### src/rtl/buzzer_scheduler.sv
// Buzzer scheduler: latches alert requests from 4 sources and serves them in
// fixed priority (bit 0 highest) as bursts of i+1 beeps followed by a silent gap.
// Optional feature macro: BUZZER_SCHEDULER_ALARM_EN adds an "alarm" input that
// forces the buzzer on and freezes sequencing while asserted.
module buzzer_scheduler #(
    parameter int unsigned CLK_DIV = 50000,
    parameter int unsigned ON_MS   = 100,
    parameter int unsigned OFF_MS  = 100,
    parameter int unsigned GAP_MS  = 500
) (
    input  logic       clk,
    input  logic       rst,
    input  logic [3:0] req,
    input  logic       mute,
`ifdef BUZZER_SCHEDULER_ALARM_EN
    input  logic       alarm,
`endif
    output logic       buzz,
    output logic       busy,
    output logic [1:0] active_id,
    output logic [3:0] ack
);

    localparam int unsigned MAX_MS = (ON_MS > OFF_MS) ?
                                     ((ON_MS > GAP_MS) ? ON_MS : GAP_MS) :
                                     ((OFF_MS > GAP_MS) ? OFF_MS : GAP_MS);
    localparam int unsigned MS_W   = $clog2(MAX_MS + 1);
    localparam int unsigned DIV_W  = $clog2(CLK_DIV + 1);

    localparam logic [DIV_W-1:0] DIV_LAST = DIV_W'(CLK_DIV - 1);
    localparam logic [MS_W-1:0]  ON_LAST  = MS_W'(ON_MS - 1);
    localparam logic [MS_W-1:0]  OFF_LAST = MS_W'(OFF_MS - 1);
    localparam logic [MS_W-1:0]  GAP_LAST = MS_W'(GAP_MS - 1);

    typedef enum logic [1:0] {
        S_IDLE = 2'd0,
        S_ON   = 2'd1,
        S_OFF  = 2'd2,
        S_GAP  = 2'd3
    } state_t;

    state_t            state;
    state_t            state_next;
    logic [3:0]        pending;
    logic [3:0]        pending_next;
    logic [3:0]        grant;
    logic [1:0]        grant_id;
    logic [DIV_W-1:0]  div_cnt;
    logic [MS_W-1:0]   ms_cnt;
    logic [2:0]        beep_left;
    logic [2:0]        beep_left_next;
    logic [1:0]        active_id_next;
    logic              buzz_next;
    logic              tick;
    logic              dur_last;
    logic              done;
    logic              hold;

`ifdef BUZZER_SCHEDULER_ALARM_EN
    assign hold = alarm;
`else
    assign hold = 1'b0;
`endif

    assign tick = (div_cnt == DIV_LAST);
    assign done = tick & dur_last;

    // Lowest set pending index wins the grant
    always_comb begin
        grant_id = 2'd0;
        for (int i = 3; i >= 0; i--) begin
            if (pending[i]) begin
                grant_id = 2'(i);
            end
        end
    end

    // Last millisecond of the current state's duration
    always_comb begin
        dur_last = 1'b0;
        case (state)
            S_ON:    dur_last = (ms_cnt == ON_LAST);
            S_OFF:   dur_last = (ms_cnt == OFF_LAST);
            S_GAP:   dur_last = (ms_cnt == GAP_LAST);
            default: dur_last = 1'b0;
        endcase
    end

    // Next-state, grant and burst bookkeeping; frozen entirely while held
    always_comb begin
        state_next     = state;
        beep_left_next = beep_left;
        active_id_next = active_id;
        grant          = 4'b0000;
        if (!hold) begin
            case (state)
                S_IDLE: begin
                    if (pending != 4'b0000) begin
                        grant          = 4'(4'b0001 << grant_id);
                        active_id_next = grant_id;
                        beep_left_next = 3'(grant_id) + 3'd1;
                        state_next     = S_ON;
                    end
                end
                S_ON: begin
                    if (done) begin
                        beep_left_next = beep_left - 3'd1;
                        state_next     = (beep_left > 3'd1) ? S_OFF : S_GAP;
                    end
                end
                S_OFF: begin
                    if (done) begin
                        state_next = S_ON;
                    end
                end
                S_GAP: begin
                    if (done) begin
                        state_next     = S_IDLE;
                        active_id_next = 2'd0;
                    end
                end
                default: state_next = S_IDLE;
            endcase
        end
    end

    // New requests win over a same-cycle grant so they are re-queued
    assign pending_next = (pending & ~grant) | req;

    // Buzzer follows the ON state unless muted; alarm overrides both
    assign buzz_next = hold | ((state_next == S_ON) & ~mute);

    // State, pending and burst registers
    always_ff @(posedge clk) begin
        if (rst) begin
            state     <= S_IDLE;
            pending   <= 4'b0000;
            beep_left <= 3'd0;
        end else begin
            state     <= state_next;
            pending   <= pending_next;
            beep_left <= beep_left_next;
        end
    end

    // Tick divider and per-state millisecond counter, restarted on every state change
    always_ff @(posedge clk) begin
        if (rst) begin
            div_cnt <= '0;
            ms_cnt  <= '0;
        end else if ((state_next != state) || (state == S_IDLE)) begin
            div_cnt <= '0;
            ms_cnt  <= '0;
        end else if (!hold) begin
            if (tick) begin
                div_cnt <= '0;
                ms_cnt  <= ms_cnt + MS_W'(1);
            end else begin
                div_cnt <= div_cnt + DIV_W'(1);
            end
        end
    end

    // Registered outputs
    always_ff @(posedge clk) begin
        if (rst) begin
            buzz      <= 1'b0;
            busy      <= 1'b0;
            active_id <= 2'd0;
            ack       <= 4'b0000;
        end else begin
            buzz      <= buzz_next;
            busy      <= (state_next != S_IDLE);
            active_id <= active_id_next;
            ack       <= grant;
        end
    end

endmodule

### config.mk
export PLATFORM = ihp-sg13g2
export DESIGN_NAME = buzzer_scheduler
export DESIGN_NICKNAME = d
export VERILOG_FILES = /design/src/rtl/buzzer_scheduler.sv
export SDC_FILE = /design/constraint.sdc
export NUM_CORES = 1
export LEC_CHECK = 0
export ABC_CLOCK_PERIOD_IN_PS = 3750
export CORE_ASPECT_RATIO = 1.25
export CORE_MARGIN = 30
export CORE_UTILIZATION = 65
export CTS_CLUSTER_SIZE = 7
export DETAILED_ROUTE_END_ITERATION = 10
export DONT_BUFFER_PORTS = 1
export PLACE_DENSITY = 0.85
export SYNTH_ARGS = -nofsm -noshare
export SYNTH_HDL_FRONTEND = slang
export SYNTH_SLANG_ARGS = --single-unit
### constraint.sdc
create_clock -name clk -period 3.75 [get_ports clk]
set_input_delay 0.375 -clock clk [delete_from_list [all_inputs] [get_ports clk]]
set_output_delay 0.375 -clock clk [all_outputs]
set_load 0.05 [all_outputs]
==> run summary, run 1 <==
Register-to-register setup slack: 1.93 ns
Max-cap viol count: 0
Yosys top cell area share: 0.5202
Worst setup SP type: register
Die Span X: 129.8 um
Largest net degree at the start of global routing: 18
Num CTS Buffers: 9
R2r worst-path depth: 6
Register area share after synthesis: 0.5202
Leakage: 117.8 nW
Total power: 869.0 uW
# resized after CTS: 0
Worst skew pair latency: 0.23 ns
RePlAce Congestion: 0.4781
Synthesized flop and latch total: 42
Routed via count: 1617
CP max-delay cell: o21ai_1
DR iter-0 viols: 89
Critical path capture point type: register
Status: finished, final reports clean
Post-CTS Hold Fix Bufs: 0
Total GRT Usage: 0.04349
Vias in the first global route: 1627
Die height: 147.2 um
Final Setup Violations: 0
Total grt overflow: 0
Leading area contributor after synthesis: dfrbpq_1
Reg2reg start: div_cnt[1]$_SDFF_PP0_
DRT antenna net count: 0
Setup crit start: div_cnt[1]$_SDFF_PP0_
Hpwl dp: 4436 um
Initial antenna violation count: 0
Count leader, synth: dfrbpq_1
Crit path to: div_cnt[5]$_SDFF_PP0_
Gate Count Post-Synth: 235
# clock sinks: 42
Core ar.: 6009 um^2
Area Overhead vs Synth: 10.41%
Synth Flop Type: dfrbpq_1
Share of cells above drive strength 1: 0.04844
Final worst path period share: 0.4863
IO Port Bufs: 0
Diodes inserted: 0
Avg WL per Cell: 19.51 um
Commonest cells post-synth: dfrbpq_1, nor2_1, nand2_1
CTS Root Cell: buf_4
P per Cell Area: 199.0 nW/um^2
Slew Limit Fails: 0
Clock tree buffer depth: 2
Post-CTS setup buffers: 0
Worst Tran Pin Value: 0.4530 ns
# DRC: 0
Cell area after layout: 4367 um^2
Dpl cell area: 4204 um^2
Number of max-fanout violations in the final report: 0
Slew HR: 0.8193
Setup TNS Final: 0 ns
Fin worst setup slack: 1.926 ns
Vias per cell: 5.595
Syn avg cell area: 16.83 um^2
Worst Hold Class: input port to register
Fin util: 0.7268
Fin. Hold Viols: 0
Nets@finish: 292
Well-Tap Cells: 0
H-tree depth: 3
Clock transition at path regs: 0.05 ns
Critical R2R Capture: div_cnt[5]$_SDFF_PP0_
Die Footprint: 19100 um^2
Synth area leaders: dfrbpq_1, nor2_1, xnor2_1
First-pass GRT wire length: 9331 um
VDD IR max: 0.001142 V
Minimum clock period: 1.824 ns
CP Data Arrival Time: 1.93 ns
Yosys warns: 1
RSZ-0062 raised after global routing: no
Worst EP required: 3.86 ns
Fmax achieved: 0.5484 GHz
TritonCTS clock tree: built
Worst Setup Path Type: register to register
DRT Pass-1 Iters: 4
Ports: 15
Setup Skew: 0.006250 ns
Floorplan row count: 23
Starting Density: 0.6582
Cell mode on critical path: buf_1
Mapped Area: 3955 um^2
Critical-path cell list: and4_1 > nand4_1 > buf_1 > o21ai_1 > buf_1 > nor2_1
CP Max Fanout: 8
Post-Place Setup Slack: 1.949 ns
Fill cells: 282
CP max stage delay: 0.38 ns
Netlist cell types: 33
Drt total wl: 5638 um
## final cells by class
| cell class | count | area (um^2) | area share |
|---|---|---|---|
| multi-input cells | 173 | 1738 | 0.3980 |
| flip-flops and latches | 42 | 2058 | 0.4711 |
| tie cells | 42 | 304.8 | 0.06980 |
| clock inverters | 6 | 32.66 | 0.007478 |
| clock buffers | 9 | 130.6 | 0.02991 |
| repair buffers | 6 | 43.55 | 0.009971 |
| inverters | 11 | 59.88 | 0.01371 |
## worst min-delay path by stage
stage / cells past startpoint / endpoint / startpoint
2_1_floorplan: 1 / div_cnt[0]$_SDFF_PP0_ / div_cnt[0]$_SDFF_PP0_
3_3_place_gp: 1 / ack[1]$_SDFF_PP0_ / pending[0]$_SDFF_PP0_
3_5_place_dp: 1 / ack[1]$_SDFF_PP0_ / pending[0]$_SDFF_PP0_
4_1_cts: 1 / pending[1]$_SDFF_PP0_ / rst
5_1_grt: 1 / pending[2]$_SDFF_PP0_ / rst
6_report: 1 / pending[1]$_SDFF_PP0_ / rst
## worst max-delay path, delay by kind of cell (launching register included)
kind	cells	cell delay (ns)
AO/OA/AOI/OAI	1	0.38
buffers and inverters	2	0.45
flip-flops	1	0.22
AND/OR/NAND/NOR	3	0.66
## power breakdown
part	total, mW	switching (mW)	internal [mW]
Sequential	0.636	0.0163	0.620
Clock	0.193	0.100	0.0928
Combinational	0.0395	0.0244	0.0151
## layer usage
metal,up-vias,track usage,routed length [um]
Metal5,-,0,0
Metal4,0,0.002649,225
Metal3,37,0.06050,2175
Metal2,679,0.1187,3238
Metal1,901,-,-
## metrics by stage
step           hold WS, ns  instances
3_3_place_gp        0.2785        274
2_1_floorplan       0.2795        276
5_1_grt             0.1684        289
4_1_cts             0.1862        289
3_5_place_dp        0.2896        274
6_report            0.1894        289
## registers in the layout, summed over array words and instances (netlist names)
signal     cells
ms_cnt         9
active_id      2
state          2
buzz           1
div_cnt       16
ack            4
pending        4
busy           1
beep_left      3
## logic make-up (layout without fill, tap and decap cells)
family / after synthesis / count (layout) / synth area share
other cells: 1 / 42 / 0.001835
simple gates: 117 / 117 / 0.2624
mux: 2 / 2 / 0.009174
buf+inv: 19 / 32 / 0.03853
xor+xnor: 24 / 24 / 0.08807
flops: 42 / 42 / 0.5202
compound gates: 30 / 30 / 0.07981
## layout by cell type, fill, tap and decap left out, drive strengths merged
| master | n |
|---|---|
| mux2 | 2 |
| nand2 | 18 |
| and2 | 4 |
| xnor2 | 15 |
| dfrbpq | 42 |
| a21oi | 10 |
| a21o | 5 |
| and3 | 1 |
| nor3 | 14 |
| inv | 17 |
| nand3 | 6 |
| nor2b | 1 |
| or2 | 3 |
| nand4 | 4 |
| nor4 | 11 |
| nor2 | 40 |
| o21ai | 10 |
| a22oi | 1 |
| and4 | 3 |
| xor2 | 9 |
| buf | 15 |
| or4 | 1 |
| a221oi | 4 |
| or3 | 4 |
| nand2b | 7 |
| tiehi | 42 |
No activity file was read; power rests on OpenSTA's default activity.
==> run 2: changes to the inputs <==
==> config.mk (replaced) <==
export PLATFORM = ihp-sg13g2
export DESIGN_NAME = buzzer_scheduler
export DESIGN_NICKNAME = d
export VERILOG_FILES = /design/src/rtl/buzzer_scheduler.sv
export SDC_FILE = /design/constraint.sdc
export NUM_CORES = 1
export LEC_CHECK = 0
export ABC_AREA = 1
export ABC_CLOCK_PERIOD_IN_PS = 1800
export CORE_ASPECT_RATIO = 1.25
export CORE_MARGIN = 30
export CORE_UTILIZATION = 62
export CTS_CLUSTER_SIZE = 7
export DETAILED_ROUTE_END_ITERATION = 10
export DONT_BUFFER_PORTS = 1
export PLACE_DENSITY = 0.81
export SYNTH_ARGS = -nofsm -noshare
export SYNTH_HDL_FRONTEND = slang
export SYNTH_SLANG_ARGS = --single-unit
==> constraint.sdc (replaced) <==
create_clock -name clk -period 1.8 [get_ports clk]
set_input_delay 0.18 -clock clk [delete_from_list [all_inputs] [get_ports clk]]
set_output_delay 0.18 -clock clk [all_outputs]
set_load 0.05 [all_outputs]
==> run 2 against run 1 <==
Net effect: clock power grew 110%; critical path depth grew 6; the run now ends with max-fanout violations unresolved; register-to-register slack lost 1.7 ns; sequential share of layout area shrank 0.79 points; non-clock buffer count shrank 2; synthesized area grew 0.23%; highest routed layer unchanged; sequential power grew 110%; maximum frequency grew 14%; clock skew grew 0.00073 ns; die area grew 2.9%; cell area grew 1.7%; final cell count grew 12%.
==> run summary, run 2 <==
Status: finished with violations (was finished, final reports clean)
Failing checks: max-fanout violations
Netlist cell types: 28 (was 33)
Die height: 149.4 um (was 147.2 um)
DRT Pass-1 Iters: 4 (unchanged)
Commonest non-fill, non-tap cell in the layout: inv_1
DRT antenna net count: 0 (unchanged)
Worst EP required: 1.90 ns (was 3.86 ns)
Syn avg cell area: 14.85 um^2 (was 16.83 um^2)
Max-cap viol count: 0 (unchanged)
Largest reg by FF count: div_cnt (unchanged)
IO Port Bufs: 0 (unchanged)
Slew HR: 0.9007 (was 0.8193)
Starting Density: 0.6419 (was 0.6582)
Share of cells above drive strength 1: 0.08025 (was 0.04844)
Metal4 WL: 119 um (was 225 um)
Leading area contributor after synthesis: dfrbpq_1 (unchanged)
Clock tree buffer depth: 2 (unchanged)
Largest net degree at the start of global routing: 13 (was 18)
Hpwl dp: 4674 um (was 4436 um)
CTS Root Cell: buf_4 (unchanged)
Register area share after synthesis: 0.5190 (was 0.5202)
First-pass GRT wire length: 9885 um (was 9331 um)
Floorplan row count: 23 (unchanged)
CP Data Arrival Time: 1.70 ns (was 1.93 ns)
# DRC: 0 (unchanged)
Worst setup SP type: register (unchanged)
Well-Tap Cells: 0 (unchanged)
Metal3 Wirelength: 2373 um (was 2175 um)
Setup Skew: 0.006983 ns (was 0.006250 ns)
Total grt overflow: 0 (unchanged)
Yosys top cell area share: 0.5190 (was 0.5202)
Final worst path period share: 0.8879 (was 0.4863)
Fin. Hold Viols: 0 (unchanged)
Minimum clock period: 1.598 ns (was 1.824 ns)
Diodes inserted: 0 (unchanged)
Internal: 1.531 mW (was 727.7 uW)
Gate Count Post-Synth: 267 (was 235)
Worst Hold Class: input port to register (unchanged)
Setup TNS Final: 0 ns (unchanged)
Routed via count: 1742 (was 1617)
RSZ-0062 raised after global routing: no (unchanged)
Drt total wl: 6128 um (was 5638 um)
Sw Share: 0.1699 (was 0.1624)
TritonCTS clock tree: built (unchanged)
Regs by FF count: div_cnt x16, ms_cnt x9 (unchanged)
Final Setup Violations: 0 (unchanged)
Clock transition at path regs: 0.05 ns (about the same)
Core ar.: 6176 um^2 (was 6009 um^2)
Worst Tran Pin Value: 0.2489 ns (was 0.4530 ns)
VDD IR max: 0.006496 V (was 0.001142 V)
Die Span X: 131.5 um (was 129.8 um)
Synth Flop Type: dfrbpq_1 (unchanged)
Comb pwr share: 0.058 (was 0.045)
Worst skew pair latency: 0.23 ns (about the same)
CP Max Fanout: 8 (unchanged)
Num CTS Buffers: 9 (unchanged)
Commonest cells after routing, fill and taps aside: inv_1, nor2_1, dfrbpq_1, tiehi, nand2_1 (was dfrbpq_1, tiehi, nor2_1)
Clk network pwr share: 0.218 (was 0.222)
Mapped Area: 3964 um^2 (was 3955 um^2)
Initial antenna violation count: 0 (unchanged)
# resized after CTS: 0 (unchanged)
WL Metal2: 3635 um (was 3238 um)
# clock sinks: 42 (unchanged)
Register-to-register setup slack: 0.20 ns (was 1.93 ns)
Slew Limit Fails: 0 (unchanged)
Vias in the first global route: 1720 (was 1627)
Largest register FFs: 16 (unchanged)
Area Overhead vs Synth: 12.04% (was 10.41%)
Die Footprint: 19650 um^2 (was 19100 um^2)
H-tree depth: 3 (unchanged)
Fin util: 0.7192 (was 0.7268)
Critical path capture point type: register (unchanged)
Worst Hold Slack: 0.04407 ns (was 0.1894 ns)
Worst Setup Path Type: register to register (unchanged)
Total GRT Usage: 0.04505 (was 0.04349)
P per Cell Area: 415.1 nW/um^2 (was 199.0 nW/um^2)
Avg WL per Cell: 18.91 um (was 19.51 um)
Yosys warns: 1 (unchanged)
Nets@finish: 327 (was 292)
Leakage: 120.3 nW (was 117.8 nW)
RePlAce Congestion: 0.4849 (was 0.4781)
Switching power: 313.2 uW (was 141.2 uW)
Commonest cells post-synth: nor2_1, dfrbpq_1, inv_1 (was dfrbpq_1, nor2_1, nand2_1)
Count leader, synth: nor2_1 (was dfrbpq_1)
Ports: 15 (unchanged)
DR iter-0 viols: 121 (was 89)
Number of max-fanout violations in the final report: 1 (was 0)
Fmax achieved: 0.6257 GHz (was 0.5484 GHz)
Vias per cell: 5.377 (was 5.595)
Synth area leaders: dfrbpq_1, nor2_1, inv_1 (was dfrbpq_1, nor2_1, xnor2_1)
Seq pwr share: 0.724 (was 0.732)
Synthesized flop and latch total: 42 (unchanged)
-- run 2: cell types whose count changed after synthesis, moves of 5 or more --
cell,delta
inv_1,+29
nand2_1,+13
xnor2_1,-12
a21oi_1,+11
nor3_1,+11
nor4_1,-10
xor2_1,-7
nand2b_1,-5
nand3_1,+5
nand4_1,+5
-- run 2: final timing paths --
kind,from,endpoint,cells past startpoint
max reg2reg,state[1]$_SDFF_PP0_,div_cnt[13]$_SDFF_PP0_,12
max,state[1]$_SDFF_PP0_,div_cnt[13]$_SDFF_PP0_,12
min,req[0],pending[0]$_SDFF_PP0_,2
min reg2reg,ms_cnt[1]$_SDFFE_PP0P_,ms_cnt[1]$_SDFFE_PP0P_,2
-- run 2: logic make-up after synthesis --
| group | after synthesis | synth area share |
|---|---|---|
| other | 1 | 0.001831 |
| xor gates and xnor gates | 5 | 0.01831 |
| AOI/OAI and AO/OA | 29 | 0.06636 |
| muxes | 1 | 0.004577 |
| and+or+nand+nor | 143 | 0.3217 |
| buffers and inverters | 46 | 0.06819 |
| DFF | 42 | 0.5190 |
-- run 2: repair_timing --
action,in CTS,in global routing
endpoints found under the hold margin,3,10
hold buffers,1,1
setup buffers,0,0
-- run 2: layer usage --
layer,up-vias,share of wire,track usage
Metal3,25,0.39,0.06261
Metal2,749,0.59,0.1247
Metal5,-,0,0
Metal1,968,-,-
Metal4,0,0.019,0.001188
-- run 2: power groups by stage --
stage / combinational [mW] / clock (mW) / sequential (mW)
6_report: 0.106 / 0.403 / 1.34
2_1_floorplan: 0.0845 / 0 / 1.35
4_1_cts: 0.101 / 0.416 / 1.34
3_3_place_gp: 0.0968 / 0 / 1.35
5_1_grt: 0.120 / 0.452 / 1.34
3_5_place_dp: 0.0985 / 0 / 1.35
-- run 2: final cells by class --
cell class,instances,area (um^2)
tie cells,42,304.8
inverters,43,239.5
flip-flops and latches,42,2058
clock buffers,9,130.6
multi-input cells,178,1629
fillers,305,1735
repair buffers,4,47.17
clock inverters,6,32.66
-- run 2: worst max-delay path, stage by stage, from the launching register on --
cell      delay [ns]
dfrbpq_1        0.24
inv_1           0.06
nand2_2         0.06
nand2_1         0.08
a21oi_1         0.08
nand2b_1        0.09
nor2b_1         0.04
nand2_2         0.05
nand3_1         0.21
nor2_2          0.13
inv_1           0.13
buf_1           0.17
nor3_1          0.13
-- run 2: stage by stage --
stage / setup WS (ns) / instances / area (um^2) / total power, mW
after detailed placement: 0.2104 / 307 / 4246 / 1.451
final: 0.2018 / 324 / 4442 / 1.844
after global routing: 0.06413 / 324 / 4442 / 1.909
after CTS: 0.1942 / 323 / 4425 / 1.853
after global placement: 0.2961 / 307 / 4246 / 1.448
after floorplan: 0.6439 / 308 / 4262 / 1.430
